[src/rtl/ofdm_frame_ctrl_pkg.sv]
// rtl/ofdm_frame_ctrl_pkg.sv - state encoding and default geometry for the OFDM frame sequencer
package ofdm_frame_ctrl_pkg;

    localparam int DEF_N_FFT  = 64;
    localparam int DEF_CP_LEN = 16;
    localparam int DEF_SYMS   = 8;
    localparam int DEF_GAP    = 4;
    localparam int DEF_ADDR_W = 6;

    typedef enum logic [2:0] {
        IDLE     = 3'd0,
        WAIT_SYM = 3'd1,
        CP       = 3'd2,
        BODY     = 3'd3,
        GAP      = 3'd4
    } state_t;

endpackage

[src/rtl/ofdm_seq_cnt.sv]
// rtl/ofdm_seq_cnt.sv - loadable modulo-MOD counter with terminal-count flag
module ofdm_seq_cnt #(
    parameter int WIDTH = 6,
    parameter int MOD   = 64
) (
    input  logic             clock,
    input  logic             reset,
    input  logic             load,
    input  logic [WIDTH-1:0] load_val,
    input  logic             inc,
    output logic [WIDTH-1:0] count,
    output logic             tc
);

    localparam logic [WIDTH-1:0] LAST = WIDTH'(MOD - 1);

    assign tc = (count == LAST);

    always_ff @(posedge clock or negedge reset) begin
        if (!reset) begin
            count <= '0;
        end else if (load) begin
            count <= load_val;
        end else if (inc) begin
            count <= tc ? '0 : count + WIDTH'(1);
        end
    end

endmodule

[src/rtl/ofdm_frame_ctrl.sv]
// rtl/ofdm_frame_ctrl.sv - OFDM frame sequencer: CP + body readout, sop/eop, inter-frame gap
// Optional UNDERRUN_CNT_EN adds a saturating underrun cycle counter output.
module ofdm_frame_ctrl
    import ofdm_frame_ctrl_pkg::*;
#(
    parameter int N_FFT          = DEF_N_FFT,
    parameter int CP_LEN         = DEF_CP_LEN,
    parameter int SYMS_PER_FRAME = DEF_SYMS,
    parameter int GAP_LEN        = DEF_GAP,
    parameter int ADDR_W         = DEF_ADDR_W
) (
    input  logic              clock,
    input  logic              reset,
    input  logic              enable,
    input  logic              ready_in,
    input  logic              sym_rdy,
`ifdef UNDERRUN_CNT_EN
    output logic [15:0]       underrun_cnt,
`endif
    output logic              buf_rd,
    output logic [ADDR_W-1:0] buf_addr,
    output logic              sym_done,
    output logic              valid_OFDM,
    output logic              sop,
    output logic              eop,
    output logic [7:0]        sym_idx,
    output logic              frame_busy
);

    localparam int GAP_W = (GAP_LEN < 2) ? 1 : $clog2(GAP_LEN);
    localparam logic [ADDR_W-1:0] START = (CP_LEN == 0) ? '0 : ADDR_W'(N_FFT - CP_LEN);
    localparam state_t FIRST_ST = (CP_LEN == 0) ? BODY : CP;

    state_t            state, state_nxt;
    logic [ADDR_W-1:0] addr;
    logic              addr_tc, addr_load;
    logic [GAP_W-1:0]  gap_cnt_unused;
    logic              gap_tc, gap_load, gap_inc;
    logic              rd_issue, last_sym, end_body, first_rd;
    logic              sop_rd, eop_rd;

    ofdm_seq_cnt #(.WIDTH(ADDR_W), .MOD(N_FFT)) u_addr_cnt (
        .clock    (clock),
        .reset    (reset),
        .load     (addr_load),
        .load_val (START),
        .inc      (rd_issue),
        .count    (addr),
        .tc       (addr_tc)
    );

    ofdm_seq_cnt #(.WIDTH(GAP_W), .MOD(GAP_LEN)) u_gap_cnt (
        .clock    (clock),
        .reset    (reset),
        .load     (gap_load),
        .load_val ('0),
        .inc      (gap_inc),
        .count    (gap_cnt_unused),
        .tc       (gap_tc)
    );

    assign last_sym   = (sym_idx == 8'(SYMS_PER_FRAME - 1));
    assign end_body   = (state == BODY) && rd_issue && addr_tc;
    assign first_rd   = (state == FIRST_ST) && (addr == START);
    assign frame_busy = (state != IDLE);

    always_ff @(posedge clock or negedge reset) begin
        if (!reset) begin
            state <= IDLE;
        end else begin
            state <= state_nxt;
        end
    end

    // CP ends at address N_FFT-1 and wraps into body address 0, so one
    // terminal-count flag closes both the CP and the body phases.
    always_comb begin
        state_nxt = state;
        rd_issue  = 1'b0;
        addr_load = 1'b0;
        gap_load  = 1'b0;
        gap_inc   = 1'b0;
        case (state)
            IDLE: begin
                if (enable) state_nxt = WAIT_SYM;
            end
            WAIT_SYM: begin
                if (sym_rdy && !sym_done) begin
                    state_nxt = FIRST_ST;
                    addr_load = 1'b1;
                end
            end
            CP: begin
                rd_issue = ready_in;
                if (ready_in && addr_tc) state_nxt = BODY;
            end
            BODY: begin
                rd_issue = ready_in;
                if (ready_in && addr_tc) begin
                    if (last_sym) begin
                        state_nxt = GAP;
                        gap_load  = 1'b1;
                    end else begin
                        state_nxt = WAIT_SYM;
                    end
                end
            end
            GAP: begin
                gap_inc = 1'b1;
                if (gap_tc) state_nxt = enable ? WAIT_SYM : IDLE;
            end
            default: state_nxt = IDLE;
        endcase
    end

    always_ff @(posedge clock or negedge reset) begin
        if (!reset) begin
            buf_rd     <= 1'b0;
            buf_addr   <= '0;
            sop_rd     <= 1'b0;
            eop_rd     <= 1'b0;
            sym_done   <= 1'b0;
            valid_OFDM <= 1'b0;
            sop        <= 1'b0;
            eop        <= 1'b0;
            sym_idx    <= '0;
        end else begin
            buf_rd     <= rd_issue;
            sop_rd     <= rd_issue && first_rd;
            eop_rd     <= end_body && last_sym;
            sym_done   <= end_body;
            valid_OFDM <= buf_rd;
            sop        <= sop_rd;
            eop        <= eop_rd;
            if (rd_issue) buf_addr <= addr;
            if (end_body) sym_idx <= last_sym ? 8'd0 : sym_idx + 8'd1;
        end
    end

`ifdef UNDERRUN_CNT_EN
    always_ff @(posedge clock or negedge reset) begin
        if (!reset) begin
            underrun_cnt <= '0;
        end else if ((state == WAIT_SYM) && !sym_rdy && (sym_idx != 8'd0)
                     && (underrun_cnt != 16'hFFFF)) begin
            underrun_cnt <= underrun_cnt + 16'd1;
        end
    end
`endif

endmodule

[config.mk]
export PLATFORM = asap7
export DESIGN_NAME = ofdm_frame_ctrl
export DESIGN_NICKNAME = d
export VERILOG_FILES = /design/src/rtl/ofdm_frame_ctrl_pkg.sv /design/src/rtl/ofdm_seq_cnt.sv /design/src/rtl/ofdm_frame_ctrl.sv
export SDC_FILE = /design/constraint.sdc
export NUM_CORES = 1
export LEC_CHECK = 0
export BUFFER_PORTS_ARGS = -buffer_cell BUFx4_ASAP7_75t_R
export CAP_MARGIN = 20
export CORE_MARGIN = 1.5
export CORE_UTILIZATION = 62
export CORNER = BC
export DETAILED_ROUTE_END_ITERATION = 7
export GPL_TIMING_DRIVEN = 0
export PLACE_DENSITY_LB_ADDON = 0.05
export SYNTH_ARGS = -nofsm -noshare
export SYNTH_HDL_FRONTEND = slang
export SYNTH_HIERARCHICAL = 1
export SYNTH_MINIMUM_KEEP_SIZE = 0
export SYNTH_SLANG_ARGS = --single-unit
export TNS_END_PERCENT = 20
[constraint.sdc]
# times in ps, capacitances in fF
create_clock -name clock -period 710 [get_ports clock]
set_input_delay 213 -clock clock [delete_from_list [all_inputs] [get_ports clock]]
set_output_delay 213 -clock clock [all_outputs]
set_load 3 [all_outputs]
==> impl_metrics.env, run 1 <==
export IMPL_syn_avg_cell_area_um2=0.1430
export IMPL_skew_ps=2.998
export IMPL_portBuffers=24
export IMPL_p_int_uw=155.8
export IMPL_switching_share_pct=38.44
export IMPL_crit_path_start="state[0]$_DFFE_PN0P_"
export IMPL_crit_path_start_kind="flip-flop"
export IMPL_worstRegToRegCells=11
export IMPL_drt_iter0_markers=22
export IMPL_fin_tns_setup_ps=0
export IMPL_hold_ws_ps=31.34
export IMPL_worstHoldPathType="reg -> reg"
export IMPL_postCtsHoldBufs=0
export IMPL_relSlewSlack_pct=81.57
export IMPL_design_die_area_um2=88.15
export IMPL_placed_area_um2=30.68
export IMPL_drt_pass1_iter_count=2
export IMPL_cts_made_buffers=5
export IMPL_async_reset_ff_share_pct=100.0
export IMPL_clkSlewWorstSetupHoldPaths_ps=22
export IMPL_p_switching_uw=97.28
export IMPL_vdd_drop_max_mv=3.285
export IMPL_cts_sinks=32
export IMPL_status="completed"
export IMPL_antenna_left=0
export IMPL_nNetsFinal=249
export IMPL_grt_usage_pct=6.082
export IMPL_cts_tree="built"
export IMPL_cts_setup_buffers=0
export IMPL_start_util_pct=63.97
export IMPL_hold_viol=0
export IMPL_ys_warn_count=34
export IMPL_required_ps=497
export IMPL_seq_area_frac_synth_pct=47.93
export IMPL_final_area_um2=31.42
export IMPL_reg2reg_from="u_addr_cnt/count[2]$_DFFE_PN0P_"
export IMPL_fp_row_count=23
export IMPL_end_kind="output pin"
export IMPL_cts_root_buf="BUFx2"
export IMPL_seq_power_share_pct=36.8
export IMPL_syn_inst=177
export IMPL_nFillCells=217
export IMPL_worstHoldPathCells=1
export IMPL_drcViolationCount=0
export IMPL_tightestPinTransition_ps=58.98
export IMPL_synth_seq_cells=32
export IMPL_drv_slew=0
export IMPL_syn2layout_area_growth_pct=24.14
export IMPL_grt_pass1_wl_um=693
export IMPL_rsz0062_at_grt="no"
export IMPL_clockPowerShare_pct=17.7
export IMPL_grt_pass1_vias=1567
export IMPL_globalplace_congestion=0.5090
export IMPL_core_um2=39.57
export IMPL_clk_latency_ps=37
export IMPL_critPathMaxFanout=8
export IMPL_finalCriticalPeriod_ps=364.3
export IMPL_h_tree_depth=2
export IMPL_arrival_ps=151
export IMPL_synthFlopType="DFFASRHQNx1"
export IMPL_synth_commonest_cells="INVx1 (42), DFFASRHQNx1 (32), AO21x1 (13)"
export IMPL_hpwlAfterDp_um=333.1
export IMPL_crit_end="frame_busy"
export IMPL_die_w_um=9.389
export IMPL_synth_cell_types=34
export IMPL_vias=1694
export IMPL_grt_max_degree=33
export IMPL_power_leakage_uw=0.01566
export IMPL_layout_drive_gt1_share_pct=28.16
export IMPL_powerDensity_nw_per_um2=8054
export IMPL_yosys_area_top_type="DFFASRHQNx1"
export IMPL_clk_path_buf_depth=2
export IMPL_max_cap_viol_count=0
export IMPL_finalSetupViolCount=0
export IMPL_wl_um=422
export IMPL_pin_count=25
export IMPL_antennaDiodeCount=0
export IMPL_grt_overflow_total=0
export IMPL_fmax_ghz=2.745
export IMPL_synth_area_top_cells="DFFASRHQNx1 (48%), INVx1 (7.3%), AO21x1 (4.5%)"
export IMPL_syn_area_um2=25.31
export IMPL_p_comb_share_pct=45.5
export IMPL_synth_top_cell_area_share_pct=47.93
export IMPL_cts_repair_resized=0
export IMPL_r2r_end="u_gap_cnt/count[1]$_DFFE_PN0P_"
export IMPL_die_y_um=9.389
export IMPL_period_share_pct=51.32
export IMPL_rrSetupSlack_ps=440
export IMPL_path_class="reg -> out"
export IMPL_yosysMostFrequentCell="INVx1"
export IMPL_detail_route_wl_per_cell_um=1.450
export IMPL_via_per_inst=5.821
==> cells in the final DEF (no fill, tap or decap), drive strengths merged <==
cell,n
AND4,5
XNOR2,8
NAND2,5
DFFASRHQN,32
OR5,3
BUF,36
AOI211,2
AO32,1
NOR2,9
OAI21,2
TIELO,6
AND5,5
AO21,13
OA21,2
AO31,4
OR3,7
AND3,3
NOR3,2
AOI221,1
INV,48
AND2,9
OR2,1
OR4,5
TIEHI,34
OA211,1
OA221,1
==> state kept, by name, summed over array words and instances (netlist names), 2 cells and up <==
signal            cells
u_gap_cnt/count       2
buf_addr              6
state                 3
sym_idx               8
u_addr_cnt/count      6
==> per-layer routing <==
layer,GRT usage [%],vias to the layer above,share of wire (%),wire length (um)
M7,0,-,0,0
M6,0,0,0,0
M5,2.014,0,2.6,11
M4,3.006,19,10,42
M3,12.55,98,52,221
M2,12.11,917,35,147
M1,-,660,-,-
==> worst min-delay path by stage <==
stage / to / start / slack (ps)
2_1_floorplan: eop$_DFF_PN0_ / eop_rd$_DFF_PN0_ / 31
3_3_place_gp: sop$_DFF_PN0_ / sop_rd$_DFF_PN0_ / 31
3_5_place_dp: sop$_DFF_PN0_ / sop_rd$_DFF_PN0_ / 32
4_1_cts: sop$_DFF_PN0_ / sop_rd$_DFF_PN0_ / 32
5_1_grt: sop$_DFF_PN0_ / sop_rd$_DFF_PN0_ / 32
6_report: sop$_DFF_PN0_ / sop_rd$_DFF_PN0_ / 31
==> logic make-up (layout without fill, tap and decap cells) <==
group,count (synthesis),count (layout),share of synthesized area [%]
compound gates,27,27,13.94
flops,32,32,47.93
other cells,4,40,0.6912
buf+inv,52,84,10.77
simple gates,54,54,21.43
xor+xnor,8,8,5.242
==> per-stage QoR <==
stage                     std cells  power [uW]  util, %  worst slack [ps]
after floorplan                 213       183.7        -             356.0
after global placement          283       207.4    77.52             332.1
after detailed placement        283       210.0    77.52             331.2
after CTS                       291       253.8    79.40             345.3
after global routing            291       261.4    79.40             339.4
final                           291       253.1    79.40             345.7
==> worst max-delay path, cell delays in order (launching register included) <==
cell,delay (ps)
DFFASRHQNx1,61
AND3x1,27
INVx1,7
BUFx4,20
==> area by class of cell <==
| cell class | count | area [um^2] | share of cell area (%) |
|---|---|---|---|
| sequential | 32 | 12.13 | 38.61 |
| multi-input combinational | 89 | 10.28 | 32.71 |
| timing repair buffer | 24 | 2.449 | 7.796 |
| inverter | 47 | 2.172 | 6.914 |
| tie | 40 | 1.750 | 5.568 |
| tap | 46 | 1.341 | 4.269 |
| clock buffer | 7 | 0.6707 | 2.135 |
| buffer | 5 | 0.5540 | 1.763 |
| clock inverter | 1 | 0.07290 | 0.2320 |
==> power groups by stage <==
stage          logic (uW)  registers [uW]  clock network (uW)
2_1_floorplan        90.5            93.1                   0
4_1_cts               115            93.2                45.2
3_5_place_dp          115            94.9                   0
6_report              115            93.2                44.7
3_3_place_gp          113            94.4                   0
5_1_grt               120            94.3                47.1
(Power assumes the default switching activity.)
==> run 2: changes to the inputs <==
--- a/config.mk
+++ b/config.mk
@@ -8,7 +8,7 @@
 export BUFFER_PORTS_ARGS = -buffer_cell BUFx4_ASAP7_75t_R
 export CAP_MARGIN = 20
 export CORE_MARGIN = 1.5
-export CORE_UTILIZATION = 62
+export CORE_UTILIZATION = 58
 export CORNER = BC
 export DETAILED_ROUTE_END_ITERATION = 7
 export GPL_TIMING_DRIVEN = 0
==> constraint.sdc (replaced) <==
# times in ps, capacitances in fF
create_clock -name clock -period 351 [get_ports clock]
set_input_delay 105.3 -clock clock [delete_from_list [all_inputs] [get_ports clock]]
set_output_delay 105.3 -clock clock [all_outputs]
set_load 3 [all_outputs]
==> run 2 against run 1 <==
Compared with the run above:
- register-to-register slack worse by 360 ps
- via count up 1.3%
- sequential share of layout area is essentially flat
- non-clock buffer count did not move
- routed wire length is 4.5% higher
- first-iteration DRC count up 18%
- global-route usage up 0.24 points
- die area is 4.7% higher
- flip-flop and latch count unchanged
- critical path depth grew 8
- critical path type is now reg -> reg
==> impl_metrics.env, run 2 (synthesis gave the netlist of run 1 again) <==
export IMPL_power_leakage_uw=0.01564
export IMPL_core_um2=42.69
export IMPL_grt_pass1_vias=1641
export IMPL_nNetsFinal=249
export IMPL_fin_tns_setup_ps=0
export IMPL_vdd_drop_max_mv=3.176
export IMPL_cts_sinks=32
export IMPL_die_w_um=9.606
export IMPL_top_register="sym_idx"
export IMPL_cts_root_buf="BUFx2"
export IMPL_cts_setup_buffers=0
export IMPL_largest_reg_flops=8
export IMPL_syn2layout_area_growth_pct=24.25
export IMPL_grt_overflow_total=0
export IMPL_pin_count=25
export IMPL_critPathMaxStageDelay_ps=53
export IMPL_cts_repair_resized=0
export IMPL_antennaDiodeCount=0
export IMPL_die_y_um=9.606
export IMPL_reg_top3="sym_idx: 8 flops, buf_addr: 6 flops, u_addr_cnt/count: 6 flops"
export IMPL_start_util_pct=59.29
export IMPL_drt_pass1_iter_count=2
export IMPL_cts_tree="built"
export IMPL_placed_cells=285
export IMPL_status="completed"
export IMPL_clkSlewWorstSetupHoldPaths_ps=21
export IMPL_grt_pass1_wl_um=742
export IMPL_drcViolationCount=0
export IMPL_final_area_um2=31.45
export IMPL_skew_ps=3.744
export IMPL_globalplace_congestion=0.5168
export IMPL_layout_drive_gt1_share_pct=27.87
export IMPL_nFillCells=227
export IMPL_required_ps=374
export IMPL_cts_made_buffers=5
export IMPL_final_cell_mix="INVx1 (42), TIEHIx1 (34), DFFASRHQNx1 (32)"
export IMPL_max_cap_viol_count=0
export IMPL_relSlewSlack_pct=81.42
export IMPL_final_instance_count_excl_fill=292
export IMPL_final_util_pct=73.67
export IMPL_arrival_ps=296
export IMPL_grt_usage_pct=6.324
export IMPL_antenna_left=0
export IMPL_period_share_pct=77.67
export IMPL_hold_viol=0
export IMPL_cp_num_buf_inv=3
export IMPL_detail_route_wl_per_cell_um=1.510
export IMPL_finalCriticalPeriod_ps=272.6
export IMPL_portBuffers=24
export IMPL_vias=1716
export IMPL_worstHoldPathType="reg -> reg"
export IMPL_hpwlAfterDp_um=335.3
export IMPL_drv_slew=0
export IMPL_fp_row_count=24
export IMPL_path_class="reg -> reg"
export IMPL_grt_max_degree=33
export IMPL_crit_path_start_kind="flip-flop"
export IMPL_placed_area_um2=30.73
export IMPL_end_kind="flip-flop"
export IMPL_tightestPinTransition_ps=59.44
export IMPL_via_per_inst=5.877
export IMPL_powerDensity_nw_per_um2=16280
export IMPL_finalSetupViolCount=0
export IMPL_critPathTopFamily="simple AND/OR/NAND/NOR gates"
export IMPL_fmax_ghz=3.668
export IMPL_rsz0062_at_grt="no"
export IMPL_design_die_area_um2=92.28
export IMPL_postCtsHoldBufs=0
export IMPL_clk_latency_ps=38
export IMPL_clk_path_buf_depth=2
export IMPL_drt_iter0_markers=26
export IMPL_final_common_cell="INVx1"
export IMPL_crit_slowest_cell="DFFASRHQNx1"
export IMPL_path_cells="OR3x1 > OR4x2 > INVx1 > NAND2x1 > OR4x1 > BUFx6f > NOR2x1 > AND2x2 > INVx2 > OA211x2 > AOI211x1"
export IMPL_critPathMaxFanout=10
export IMPL_h_tree_depth=2
export IMPL_wl_um=441
run 2: changes by cell type in the layout (fill, tap and decap cells not counted), sizes merged:
cell  change
INV       -1
run 2: per-layer routing:
metal  global-route usage (%)  routed length (um)  vias up
M3                      12.53                 221      103
M6                          0                   0        0
M2                      13.80                 171      937
M1                          -                   -      657
M7                          0                   0        -
M5                      1.977                  10        0
M4                      2.585                  37       19
run 2: power breakdown:
group	internal (uW)	total, uW	switching, uW
sequential	156	189	32.5
clock	44.7	89.7	45.0
combinational	115	233	118
run 2: per-stage QoR:
step                      hold slack, ps  power (uW)  setup slack [ps]
after floorplan                    30.83       371.5             98.38
after global placement             30.88       420.1             81.53
after detailed placement           31.52       424.9             79.65
after CTS                          29.93       513.0             80.35
after global routing               31.27       529.1             71.24
final                              29.64       511.9             78.38
run 2: cell type report:
class,count,area [um^2],share of cell area [%]
well taps,48,1.400,4.451
flip-flops and latches,32,12.13,38.57
multi-input cells,89,10.28,32.68
plain buffers,5,0.5540,1.762
tie cells,40,1.750,5.563
inverters,47,2.172,6.908
clock buffers,7,0.7144,2.272
repair buffers,24,2.449,7.789
run 2: worst paths after layout:
check	from	endpoint	slack (ps)	cells past startpoint
worst min-delay path	sop_rd$_DFF_PN0_	sop$_DFF_PN0_	30	1
worst max register to register	u_addr_cnt/count[3]$_DFFE_PN0P_	u_gap_cnt/count[1]$_DFFE_PN0P_	78	11
worst max-delay path	u_addr_cnt/count[3]$_DFFE_PN0P_	u_gap_cnt/count[1]$_DFFE_PN0P_	78	11
min in group asynchronous	reset	eop$_DFF_PN0_	77	1
worst min register to register	sop_rd$_DFF_PN0_	sop$_DFF_PN0_	30	1
max in group asynchronous	reset	buf_addr[2]$_DFFE_PN0P_	258	1
